File: src/rtl/inst_fetch.sv
// Gumnut instruction fetch: program counter, return-address stack and the
// instruction-bus master. Define INST_FETCH_STACK_CHECK_EN for stack overflow/underflow detection.
module inst_fetch #(
  parameter logic [11:0] RESET_PC    = 12'h000,
  parameter int          STACK_DEPTH = 8
) (
  input  logic        clk,
  input  logic        rst,
  input  logic        cen,
  input  logic        fetch_i,
  input  logic        pc_upd_i,
  input  logic [1:0]  pc_sel_i,
  input  logic [11:0] pc_target_i,
  output logic        inst_cyc_o,
  output logic        inst_stb_o,
  output logic [11:0] inst_adr_o,
  input  logic        inst_ack_i,
  input  logic [17:0] inst_dat_i,
  output logic [17:0] inst_o,
  output logic        ack_o,
  output logic [11:0] pc_o,
  output logic        busy_o,
  output logic        stk_ovf_o,
  output logic        stk_unf_o
);

  localparam int SP_W = (STACK_DEPTH > 1) ? $clog2(STACK_DEPTH) : 1;

  localparam logic [1:0] SEL_INC    = 2'b00;
  localparam logic [1:0] SEL_LOAD   = 2'b01;
  localparam logic [1:0] SEL_CALL   = 2'b10;
  localparam logic [1:0] SEL_RETURN = 2'b11;

  typedef enum logic {
    S_IDLE  = 1'b0,
    S_FETCH = 1'b1
  } state_t;

  state_t            r_state;
  logic              r_cyc;
  logic [11:0]       r_pc;
  logic [SP_W-1:0]   r_sp;
  logic [11:0]       r_stack [STACK_DEPTH];

  logic              w_upd;
  logic              w_push;
  logic              w_pop;
  logic [11:0]       w_pc_inc;
  logic [11:0]       w_pc_next;
  logic [SP_W-1:0]   w_sp_dec;

  // Bus handshake: cyc and stb rise together for a whole access and stay
  // high until the memory raises ack; the access completes in the cycle
  // where ack is seen while cyc is high, and the word is valid that cycle.
  assign inst_cyc_o = r_cyc;
  assign inst_stb_o = r_cyc;
  assign inst_adr_o = r_pc;
  assign inst_o     = inst_dat_i;
  assign ack_o      = inst_ack_i & (r_state == S_FETCH) & cen & ~rst;
  assign pc_o       = r_pc;
  assign busy_o     = (r_state == S_FETCH);

  assign w_upd    = cen & ~rst & pc_upd_i & (r_state == S_IDLE);
  assign w_pc_inc = r_pc + 12'd1;
  assign w_sp_dec = r_sp - SP_W'(1);

`ifdef INST_FETCH_STACK_CHECK_EN
  logic [SP_W:0] r_cnt;
  logic          r_ovf;
  logic          r_unf;
  logic          w_full;
  logic          w_empty;

  assign w_full    = (r_cnt == (SP_W+1)'(STACK_DEPTH));
  assign w_empty   = (r_cnt == '0);
  assign w_push    = w_upd & (pc_sel_i == SEL_CALL) & ~w_full;
  assign w_pop     = w_upd & (pc_sel_i == SEL_RETURN) & ~w_empty;
  assign stk_ovf_o = r_ovf;
  assign stk_unf_o = r_unf;

  // Occupancy and sticky error flags; only reset clears the flags.
  always_ff @(posedge clk) begin
    if (rst) begin
      r_cnt <= '0;
      r_ovf <= 1'b0;
      r_unf <= 1'b0;
    end else begin
      if (w_push) r_cnt <= r_cnt + (SP_W+1)'(1);
      if (w_pop)  r_cnt <= r_cnt - (SP_W+1)'(1);
      if (w_upd && pc_sel_i == SEL_CALL && w_full)    r_ovf <= 1'b1;
      if (w_upd && pc_sel_i == SEL_RETURN && w_empty) r_unf <= 1'b1;
    end
  end
`else
  assign w_push    = w_upd & (pc_sel_i == SEL_CALL);
  assign w_pop     = w_upd & (pc_sel_i == SEL_RETURN);
  assign stk_ovf_o = 1'b0;
  assign stk_unf_o = 1'b0;
`endif

  // A return on an empty checked stack falls through to PC+1.
  always_comb begin
    w_pc_next = w_pc_inc;
    case (pc_sel_i)
      SEL_INC:    w_pc_next = w_pc_inc;
      SEL_LOAD:   w_pc_next = pc_target_i;
      SEL_CALL:   w_pc_next = pc_target_i;
      SEL_RETURN: w_pc_next = w_pop ? r_stack[w_sp_dec] : w_pc_inc;
      default:    w_pc_next = w_pc_inc;
    endcase
  end

  // Stack storage carries no reset; only the pointer is initialised.
  always_ff @(posedge clk) begin
    if (w_push) r_stack[r_sp] <= w_pc_inc;
  end

  always_ff @(posedge clk) begin
    if (rst) begin
      r_state <= S_IDLE;
      r_cyc   <= 1'b0;
      r_pc    <= RESET_PC;
      r_sp    <= '0;
    end else if (cen) begin
      case (r_state)
        S_IDLE: begin
          if (pc_upd_i) r_pc <= w_pc_next;
          if (w_push)   r_sp <= r_sp + SP_W'(1);
          if (w_pop)    r_sp <= w_sp_dec;
          if (fetch_i) begin
            r_state <= S_FETCH;
            r_cyc   <= 1'b1;
          end
        end
        S_FETCH: begin
          if (inst_ack_i) begin
            r_state <= S_IDLE;
            r_cyc   <= 1'b0;
          end
        end
        default: begin
          r_state <= S_IDLE;
          r_cyc   <= 1'b0;
        end
      endcase
    end
  end

endmodule

File: config.mk
export PLATFORM = ihp-sg13g2
export DESIGN_NAME = inst_fetch
export DESIGN_NICKNAME = d
export VERILOG_FILES = /design/src/rtl/inst_fetch.sv
export SDC_FILE = /design/constraint.sdc
export NUM_CORES = 1
export LEC_CHECK = 0
export ABC_AREA = 1
export BUFFER_PORTS_ARGS = -buffer_cell sg13g2_buf_4
export CAP_MARGIN = 15
export CELL_PAD_IN_SITES_DETAIL_PLACEMENT = 1
export CELL_PAD_IN_SITES_GLOBAL_PLACEMENT = 2
export CORE_UTILIZATION = 25
export DETAILED_ROUTE_END_ITERATION = 10
export GPL_ROUTABILITY_DRIVEN = 0
export PLACE_DENSITY = 0.63
export SYNTH_ARGS = -nofsm -noshare
export SYNTH_HDL_FRONTEND = slang
export SYNTH_SLANG_ARGS = --single-unit
File: constraint.sdc
create_clock -name clk -period 2.1 [get_ports clk]
set_input_delay 0.315 -clock clk [delete_from_list [all_inputs] [get_ports clk]]
set_output_delay 0.315 -clock clk [all_outputs]
set_load 0.05 [all_outputs]
==> metrics, run 1 <==
status=complete, but fails checks; failing checks=max-fanout violations; # Taps=0; synth unique cells=26; Worst Setup End Kind=flop; CP startpoint kind=flop; # hold bufs at CTS=0; cts repair resizes=0; Clk pwr share=48.3%; die span in y=234 um; Hold Path Depth=2; fraction of the mapped netlist area in simple logic gates=17.2%; Setup TNS=0 ns; Antenna Cells=0; # IOs=86; first-pass GRT wire length=36,600 um; Reg2Reg Depth=9; Flop pwr share=46.8%; num rows=52; layout cell share with drive strength beyond 1=14.2%; drt pass-1 iters=4; drt total wl=23,600 um; Synth Flop Type=dfrbpq_1; Die ar.=54,500 um^2; Mapped Area=9850 um^2; total internal power=5.41 mW; Final ANT Viol Nets=0; Clock Tree Buf Depth=3; Final Hold Viols=0; Pwr Density=513 nW/um^2; final worst setup slack=0.457 ns; RSZ-0062 raised after global routing=no; pre-CTS setup slack=0.257 ns; FF+latch area=5540 um^2; Post-CTS Setup Inserts=0; H-Tree Depth=5; Compound-Gate Fraction of Synth Area=18.7%; wire per inst=28.7 um; total power=6.57 mW; max-fanout violation count=1; Die Wd=234 um; gr usage total=5.93%; initial antenna violation count=0; P_sw=1.16 mW; Multi-input gate area=3610 um^2; CTS root buffer=buf_8; clock slew at reported path FFs=0.02 ns; 1st-iter DRT viols=228; Tmin final=1.64 ns; pin count of the biggest net entering global routing=17; Max Clock Freq=608 MHz; Worst Tran Pin Value=0.446 ns; clock tree sinks=113; Area growth syn-to-layout=30.1%; worst reg-to-reg setup slack=0.46 ns; #FFs+latches synth=113; DP HPWL=18,100 um; Setup Skew=0.00416 ns; register area share after synthesis=56.2%; CP Class=reg -> reg; Hold WC Path Type=in -> reg; xor/xnor share of the synthesized area=0.737%; Post-Synthesis Cells=613; Slew Limit Fails=0; Switching Share=17.7%; Max-Cap Viols=0; nets@finish=847; total gr overflow=0; yosys warns=1; Slew headroom=82.2%; via count=4,740; I/O Buffers=47; Tcrit/Tclk final=78.3%; LEAKAGE=1630 nW; worst skew pair latency=0.37 ns; DRC Markers=0; Avg Inst Size Synth=16.1 um^2; crit path DAT=1.89 ns; most frequent cells in the layout=dfrbpq_1, tiehi, a21oi_1; post-synthesis mux area share=0%; core area=39,000 um^2; CTS tree=done; CTS buffer count=49; logic gate share of total power=4.9%; Via density=5.77; post-layout util=32.9%; required time of the critical path=2.34 ns; Max Fanout on Critical Path=8; vias in the first global route=5,211; minimum hold slack=0.107 ns; Initial Util=25.3%; VDD IR max=7.55 mV; combinational family with the most area after synthesis=compound AO/OA/AOI/OAI gates; filler instances=2,801; final setup fails=0
==> metrics by stage <==
| stage | instances | instance area (um^2) |
|---|---|---|
| after global routing | 822 | 12800 |
| after CTS | 822 | 12800 |
| after global placement | 758 | 11200 |
| after detailed placement | 758 | 11200 |
| final | 822 | 12800 |
| after floorplan | 726 | 10700 |
==> layer usage <==
| layer | part of all wire [%] | track usage, % | wire length (um) |
|---|---|---|---|
| Metal2 | 53 | 14.2 | 12500 |
| Metal3 | 46 | 9.88 | 10900 |
| Metal4 | 0.67 | 0.00798 | 158 |
| Metal5 | 0 | 0 | 0 |
==> cell families (layout without fill, tap and decap cells) <==
kind of cell,after synthesis,count (layout)
flip-flops,113,113
AND/OR/NAND/NOR,207,207
buffers and inverters,98,194
AO/OA/AOI/OAI,188,188
other,2,115
XOR/XNOR,5,5
==> critical path, stage by stage, from the launching register on <==
cell and delay, ns:
dfrbpq_1 0.21, nor2_1 0.12, buf_1 0.23, buf_1 0.22, buf_1 0.23, a22oi_1 0.13
nand3_1 0.12, nand3_1 0.11, and2_1 0.09, a21oi_1 0.07
==> state kept, by name, summed over array words and instances, names as in the netlist <==
signal and cells:
busy_o 1, inst_cyc_o 1, r_sp 3, r_stack 96
inst_adr_o 12
==> final timing paths <==
path                       start              to
setup / recovery         r_sp[1]  inst_adr_o[10]
hold / removal               rst   inst_adr_o[2]
setup reg to reg         r_sp[1]  inst_adr_o[10]
hold reg to reg   r_stack[1][11]  r_stack[1][11]
==> power by group through the flow <==
stage,clock (mW),sequential (mW),combinational (mW)
floorplan,0,3.11,0.214
global placement,0,3.10,0.317
detailed placement,0,3.10,0.321
CTS,3.21,3.08,0.323
global route,3.33,3.09,0.358
finish,3.18,3.08,0.321
==> cell usage after synthesis, types with 4 or more instances <==
| cell | instances | area (um^2) |
|---|---|---|
| nor2_1 | 62 | 450 |
| inv_1 | 24 | 131 |
| nand4_1 | 5 | 54.4 |
| buf_1 | 59 | 428 |
| o21ai_1 | 60 | 544 |
| xnor2_1 | 4 | 58.1 |
| buf_2 | 12 | 109 |
| nand3_1 | 46 | 417 |
| nand2b_1 | 5 | 45.4 |
| dfrbpq_1 | 113 | 5540 |
| a22oi_1 | 49 | 532 |
| nand2_2 | 6 | 65.3 |
| and2_1 | 6 | 54.4 |
| nor2_2 | 5 | 54.4 |
| a221oi_1 | 7 | 102 |
| a21oi_1 | 70 | 635 |
| nand2_1 | 67 | 486 |
==> final cells by class <==
cell class / count / area share [%]
multi-input cells: 400 / 28.1
tie cells: 115 / 6.51
flip-flops and latches: 113 / 43.2
repair buffers: 104 / 8.66
inverters: 26 / 1.13
clock buffers: 49 / 11.7
clock inverters: 15 / 0.637
No activity file was read; power rests on OpenSTA's default activity.
==> run 2, diff against run 1 <==
--- a/config.mk
+++ b/config.mk
@@ -5,7 +5,7 @@
 export SDC_FILE = /design/constraint.sdc
 export NUM_CORES = 1
 export LEC_CHECK = 0
-export ABC_AREA = 1
+export ABC_AREA = 0
 export BUFFER_PORTS_ARGS = -buffer_cell sg13g2_buf_4
 export CAP_MARGIN = 15
 export CELL_PAD_IN_SITES_DETAIL_PLACEMENT = 1
@@ -13,7 +13,7 @@
 export CORE_UTILIZATION = 25
 export DETAILED_ROUTE_END_ITERATION = 10
 export GPL_ROUTABILITY_DRIVEN = 0
-export PLACE_DENSITY = 0.63
+export PLACE_DENSITY = 0.61
 export SYNTH_ARGS = -nofsm -noshare
 export SYNTH_HDL_FRONTEND = slang
 export SYNTH_SLANG_ARGS = --single-unit
==> constraint.sdc (replaced) <==
create_clock -name clk -period 1.58 [get_ports clk]
set_input_delay 0.237 -clock clk [delete_from_list [all_inputs] [get_ports clk]]
set_output_delay 0.237 -clock clk [all_outputs]
set_load 0.05 [all_outputs]
==> run 2 against run 1 <==
Net effect:
- the run still ends with max-fanout violations unresolved
- maximum frequency is 13% higher
- sequential power increased by 31%
- combinational power increased by 61%
- worst setup slack worse by 0.33 ns
- non-clock buffer count grew 35
- register-to-register slack got worse by 0.33 ns
- critical path depth did not move
- synthesized cell count shrank 2.9%
- critical path type unchanged
- critical endpoint is now r_stack[5][7]
- highest routed layer is now Metal5
==> metrics, run 2 <==
Slowest-stage cell, CP=nor4_2 (was buf_1); Final ANT Viol Nets=0 (unchanged); crit path DAT=1.68 ns (was 1.89 ns); first-pass GRT wire length=36,800 um (was 36,600 um); DRC Markers=0 (unchanged); Max Fanout on Critical Path=6 (was 8); Max-Cap Viols=0 (unchanged); # IOs=86 (unchanged); Initial Util=25.5% (was 25.3%); worst skew pair latency=0.37 ns (about the same); 1st-iter DRT viols=217 (was 228); total gr overflow=0 (unchanged); CP Cell Sequence=nand3b_1, buf_4, nor4_2, nor2b_2, nand3_1, buf_8, buf_2, nand2_1, o21ai_1 (was nor2_1, buf_1, buf_1, buf_1, a22oi_1, nand3_1, nand3_1, and2_1, a21oi_1); Metal2 Routed Length=13,700 um (was 12,500 um); VDD IR max=13.1 mV (was 7.55 mV); Hold WC Path Type=in -> reg (unchanged); Final Instance Count excl. Fillers=826 (was 822); xor/xnor share of the synthesized area=2.37% (was 0.737%); post-synthesis mux area share=8.51% (was 0%); CP Class=reg -> reg (unchanged); CTS tree=done (unchanged); via count=4,669 (was 4,740); Die ar.=57,100 um^2 (was 54,500 um^2); required time of the critical path=1.81 ns (was 2.34 ns); DP HPWL=18,500 um (was 18,100 um); Tmin final=1.45 ns (was 1.64 ns); largest cells by area after synthesis=dfrbpq_1, o21ai_1, nand2_1 (was dfrbpq_1, a21oi_1, o21ai_1); CTS buffer count=49 (unchanged); Via density=5.65 (was 5.77); most frequent cells in the layout=nand2_1, dfrbpq_1, tiehi (was dfrbpq_1, tiehi, a21oi_1); Avg Inst Size Synth=17.5 um^2 (was 16.1 um^2); Biggest register=r_stack (unchanged); vias in the first global route=5,012 (was 5,211); CTS root buffer=buf_8 (unchanged); status=complete, but fails checks (unchanged); Synth area leader=dfrbpq_1 (unchanged); pin count of the biggest net entering global routing=17 (unchanged); drt pass-1 iters=4 (unchanged); CP startpoint kind=flop (unchanged); minimum hold slack=0.0696 ns (was 0.107 ns); Max Clock Freq=689 MHz (was 608 MHz); clock tree sinks=113 (unchanged); Slew headroom=88.5% (was 82.2%); initial antenna violation count=0 (unchanged); cell with the most instances after synthesis=nand2_1 (was dfrbpq_1); WL Metal4=90 um (was 158 um); I/O Buffers=47 (unchanged); max reg flops=96 (unchanged); Area growth syn-to-layout=31.5% (was 30.1%); synth cell count leaders=nand2_1, dfrbpq_1, o21ai_1, buf_1, a21oi_1 (was dfrbpq_1, a21oi_1, nand2_1, nor2_1, o21ai_1); Pwr Density=641 nW/um^2 (was 513 nW/um^2); fraction of the mapped netlist area in simple logic gates=14.3% (was 17.2%); Worst Setup End Kind=flop (unchanged); Synth Flop Type=dfrbpq_1 (unchanged); Final Hold Viols=0 (unchanged); nets@finish=851 (was 847); Setup Skew=0.00993 ns (was 0.00416 ns); placed insts=755 (was 758); drt total wl=24,200 um (was 23,600 um); Mapped Area=10,400 um^2 (was 9850 um^2); yosys warns=1 (unchanged); Worst Tran Pin Value=0.288 ns (was 0.446 ns); Antenna Cells=0 (unchanged); WL Metal3=10,400 um (was 10,900 um); max-fanout violation count=1 (unchanged); core area=40,800 um^2 (was 39,000 um^2); failing checks=max-fanout violations (unchanged); Slew Limit Fails=0 (unchanged); register area share after synthesis=53.2% (was 56.2%); die span in y=239 um (was 234 um); Die Wd=239 um (was 234 um); wire per inst=29.3 um (was 28.7 um); #FFs+latches synth=113 (unchanged); synth unique cells=36 (was 26); final setup fails=0 (unchanged); Clock Tree Buf Depth=3 (unchanged); clock slew at reported path FFs=0.02 ns (about the same); layout cell share with drive strength beyond 1=16.8% (was 14.2%); Synth top area share=53.2% (was 56.2%); Tcrit/Tclk final=91.8% (was 78.3%); # Taps=0 (unchanged); LEAKAGE=1710 nW (was 1630 nW); combinational family with the most area after synthesis=compound AO/OA/AOI/OAI gates (unchanged); commonest non-fill, non-tap cell in the layout=nand2_1; H-Tree Depth=5 (unchanged); crit-path max cell delay=0.21 ns (was 0.23 ns); Post-Synthesis Cells=595 (was 613); Compound-Gate Fraction of Synth Area=14.6% (was 18.7%); gr usage total=5.71% (was 5.93%); num rows=53 (was 52)
## run 2: cell types whose count changed in the layout (fill, tap and decap cells not counted), sizes merged, moves of 17 or more
| cell | before | now |
|---|---|---|
| a22oi | 49 | 4 |
| a21oi | 70 | 19 |
| nand2 | 73 | 121 |
| inv | 41 | 24 |
| buf | 153 | 187 |
| nor2 | 67 | 19 |
| mux4 | 0 | 18 |
| nand3 | 46 | 7 |
| o21ai | 60 | 111 |
## run 2: per-stage QoR
step	instance area [um^2]	setup slack, ns	TNS [ns]	power, mW	utilization, %
after floorplan	11200	0.0822	0	4.44	-
after global placement	12000	-0.0181	-0.0976	4.56	29.4
after detailed placement	12000	-0.0487	-0.204	4.57	29.4
after CTS	13600	0.0300	0	8.83	33.3
after global routing	13700	-0.0344	-0.432	9.04	33.6
final	13700	0.129	0	8.77	33.6
## run 2: timing repair
item | 4_1_cts | 5_1_grt
gates resized for setup | 0 | 9
setup endpoints to repair | 0 | 57
hold endpoints to repair | 0 | 1
hold buffers | 0 | 1
setup buffers | 0 | 6
## run 2: report_power, final
part / total [mW] / internal, mW / switching, mW
Clock: 4.23 / 3.02 / 1.20
Sequential: 4.03 / 3.99 / 0.0381
Combinational: 0.517 / 0.203 / 0.314
## run 2: logic make-up (layout without fill, tap and decap cells)
kind of cell | count (synthesis) | in the layout
buffers and inverters | 94 | 212
DFF | 113 | 113
xor gates and xnor gates | 17 | 17
and+or+nand+nor | 185 | 185
muxes | 29 | 29
AOI/OAI and AO/OA | 155 | 155
other | 2 | 115
## run 2: layout make-up
class | count | area, um^2
fill | 2876 | 27100
sequential | 113 | 5540
multi-input combinational | 386 | 4150
timing repair buffer | 139 | 1530
clock buffer | 49 | 1500
tie | 115 | 835
clock inverter | 15 | 81.6
inverter | 9 | 50.8
## run 2: critical path: cells and delay by family, from the launching register on
kind,cells,cell delay (ns)
flip-flops,1,0.20
buffers and inverters,3,0.33
AND/OR/NAND/NOR,5,0.73
AO/OA/AOI/OAI,1,0.05
## run 2: worst paths after layout
kind	from	cells after the start	to	slack, ns
worst min-delay path	fetch_i	3	busy_o	0.07
worst max register to register	busy_o	9	r_stack[5][7]	0.13
worst max-delay path	busy_o	9	r_stack[5][7]	0.13
worst min register to register	r_stack[5][6]	2	r_stack[5][6]	0.28
## run 2: per-layer routing
metal,up-vias,global-route usage [%],part of all wire [%]
Metal4,6,0.0459,0.37
Metal1,2470,-,-
Metal3,44,8.92,43
Metal5,-,0,0.066
Metal2,2149,14.5,56
==> run 3, diff against run 2 <==
--- a/config.mk
+++ b/config.mk
@@ -5,7 +5,6 @@
 export SDC_FILE = /design/constraint.sdc
 export NUM_CORES = 1
 export LEC_CHECK = 0
-export ABC_AREA = 0
 export BUFFER_PORTS_ARGS = -buffer_cell sg13g2_buf_4
 export CAP_MARGIN = 15
 export CELL_PAD_IN_SITES_DETAIL_PLACEMENT = 1
@@ -14,6 +13,7 @@
 export DETAILED_ROUTE_END_ITERATION = 10
 export GPL_ROUTABILITY_DRIVEN = 0
 export PLACE_DENSITY = 0.61
+export RECOVER_POWER = 50
 export SYNTH_ARGS = -nofsm -noshare
 export SYNTH_HDL_FRONTEND = slang
 export SYNTH_SLANG_ARGS = --single-unit
==> run 3 against run 2 <==
Net effect:
- the run still ends with max-fanout violations unresolved
- sequential share of layout area rose by 0.62 points
- power fell by 0.39%
- sequential power barely moved
- global-route usage did not move
- first-iteration DRC count fell by 8.8%
- utilization fell by 0.51 points
- critical path depth fell by 1
- clock power barely moved
- cell count did not move
- maximum frequency rose by 1.2%
- routed wire length rose by 0.14%
- flip-flop and latch count did not move
- largest power group unchanged
==> metrics, run 3 (synthesized netlist as in run 2, its figures left out) <==
Biggest register=r_stack (unchanged); Metal2 Routed Length=13,500 um (was 13,700 um); Reg2Reg Depth=8 (was 9); CP top delay family=simple AND/OR/NAND/NOR gates (unchanged); most frequent cells in the layout=nand2_1, dfrbpq_1, tiehi (unchanged); Die Wd=239 um (unchanged); WL Metal4=255 um (was 90 um); pin count of the biggest net entering global routing=17 (unchanged); clock tree sinks=113 (unchanged); VDD IR max=10.6 mV (was 13.1 mV); # Taps=0 (unchanged); Pwr Density=648 nW/um^2 (was 641 nW/um^2); CP Class=reg -> reg (unchanged); Critical Path Start=busy_o (unchanged); gr usage total=5.71% (unchanged); final setup fails=0 (unchanged); Max-Cap Viols=0 (unchanged); LEAKAGE=1710 nW (about the same); I/O Buffers=47 (unchanged); Max Clock Freq=698 MHz (was 689 MHz); first-pass GRT wire length=36,800 um (unchanged); Initial Util=25.5% (unchanged); Die ar.=57,100 um^2 (unchanged); CP Buf/Inv Count=4 (was 3); Tcrit/Tclk final=90.7% (was 91.8%); Worst path most repeated cell=buf_1; num rows=53 (unchanged); Setup crit end=r_stack[7][1] (was r_stack[5][7]); Slowest-stage cell, CP=nor4_2 (unchanged); Final Hold Viols=0 (unchanged); CTS root buffer=buf_8 (unchanged); H-Tree Depth=5 (unchanged); Setup TNS=0 ns (unchanged); Antenna Cells=0 (unchanged); DRC Markers=0 (unchanged); Worst Tran Pin Value=0.292 ns (was 0.288 ns); CP startpoint kind=flop (unchanged); worst reg-to-reg setup slack=0.15 ns (was 0.13 ns); crit path DAT=1.66 ns (was 1.68 ns); CTS tree=done (unchanged); reg2reg start=busy_o (unchanged); Clock Tree Buf Depth=3 (unchanged); Tmin final=1.43 ns (was 1.45 ns); WL Metal3=10,400 um (about the same); placed insts=755 (unchanged); status=complete, but fails checks (unchanged); core area=40,800 um^2 (unchanged); Final ANT Viol Nets=0 (unchanged); Hold WC Path Type=in -> reg (unchanged); clock slew at reported path FFs=0.02 ns (about the same); via count=4,700 (was 4,669); 1st-iter DRT viols=198 (was 217); drt pass-1 iters=4 (unchanged); wire per inst=29.3 um (about the same); nets@finish=851 (unchanged); total gr overflow=0 (unchanged); Setup Skew=0.00980 ns (was 0.00993 ns); top sig layer=Metal5 (unchanged); WP depth=8 (was 9); max reg flops=96 (unchanged); reg2reg end=r_stack[7][1] (was r_stack[5][7]); drt total wl=24,200 um (about the same); layout cell share with drive strength beyond 1=13.3% (was 16.8%); CP Cell Sequence=nand3b_1, buf_4, nor4_2, buf_1, nand4_1, buf_2, buf_1, o21ai_1 (was nand3b_1, buf_4, nor4_2, nor2b_2, nand3_1, buf_8, buf_2, nand2_1, o21ai_1); Area growth syn-to-layout=29.6% (was 31.5%); crit-path max cell delay=0.21 ns (about the same); DP HPWL=18,500 um (unchanged); # IOs=86 (unchanged); worst skew pair latency=0.37 ns (about the same); max-fanout violation count=1 (unchanged); Via density=5.69 (was 5.65); Hold Path Depth=3 (unchanged); vias in the first global route=5,012 (unchanged); commonest non-fill, non-tap cell in the layout=nand2_1 (unchanged); die span in y=239 um (unchanged); required time of the critical path=1.80 ns (was 1.81 ns); Max Fanout on Critical Path=4 (was 6); filler instances=2,901 (was 2,876); failing checks=max-fanout violations (unchanged); Slew Limit Fails=0 (unchanged); initial antenna violation count=0 (unchanged); Final Instance Count excl. Fillers=826 (unchanged); Worst Setup End Kind=flop (unchanged); CTS buffer count=49 (unchanged); Slew headroom=88.3% (was 88.5%)
-- run 3: changes by cell type in the layout (fill, tap and decap cells not counted) --
cell,previous run,this run
nor2_2,1,0
buf_1,57,85
buf_4,60,32
nor2_1,18,19
-- run 3: worst min-delay path: stages --
cell and delay [ns]:
buf_4 0.06, nand3_1 0.05, a21oi_1 0.06
-- run 3: routing by layer --
metal,vias to the layer above,track usage (%)
Metal4,6,0.0459
Metal1,2467,-
Metal5,-,0
Metal2,2176,14.5
Metal3,51,8.92
-- run 3: per-stage QoR --
step           util, %  setup slack (ns)  total power, mW  hold slack, ns  cell area (um^2)
2_1_floorplan        -            0.0822             4.44           0.260             11200
3_3_place_gp      29.4           -0.0181             4.56           0.270             12000
3_5_place_dp      29.4           -0.0487             4.57           0.277             12000
4_1_cts           33.3            0.0300             8.83          0.0181             13600
5_1_grt           33.1           -0.0279             9.01          0.0622             13500
6_report          33.1             0.147             8.74          0.0692             13500
-- run 3: final cells by class --
type	instances	area, um^2	area share (%)
sequential	113	5540	41.0
multi-input combinational	386	4150	30.8
timing repair buffer	139	1330	9.87
clock buffer	49	1500	11.2
inverter	9	50.8	0.377
tie	115	835	6.19
clock inverter	15	81.6	0.605
-- run 3: repair_timing --
action                                  CTS  global route
resized for setup                         0             9
hold buffers                              0             1
setup buffers                             0             6
hold endpoints to repair                  0             1
endpoints found under the setup margin    0            57
-- run 3: worst min path at each step --
stage	slack, ns	to	start
after CTS	0.02	inst_cyc_o	rst
after global placement	0.27	r_stack[7][2]	r_stack[7][2]
after global routing	0.06	busy_o	fetch_i
final	0.07	busy_o	fetch_i
after detailed placement	0.28	r_stack[3][6]	r_stack[3][6]
after floorplan	0.26	r_stack[5][11]	r_stack[5][11]
-- run 3: power by group --
group          switching, mW  internal [mW]
registers             0.0367           3.99
clock network           1.20           3.02
logic                  0.313          0.176
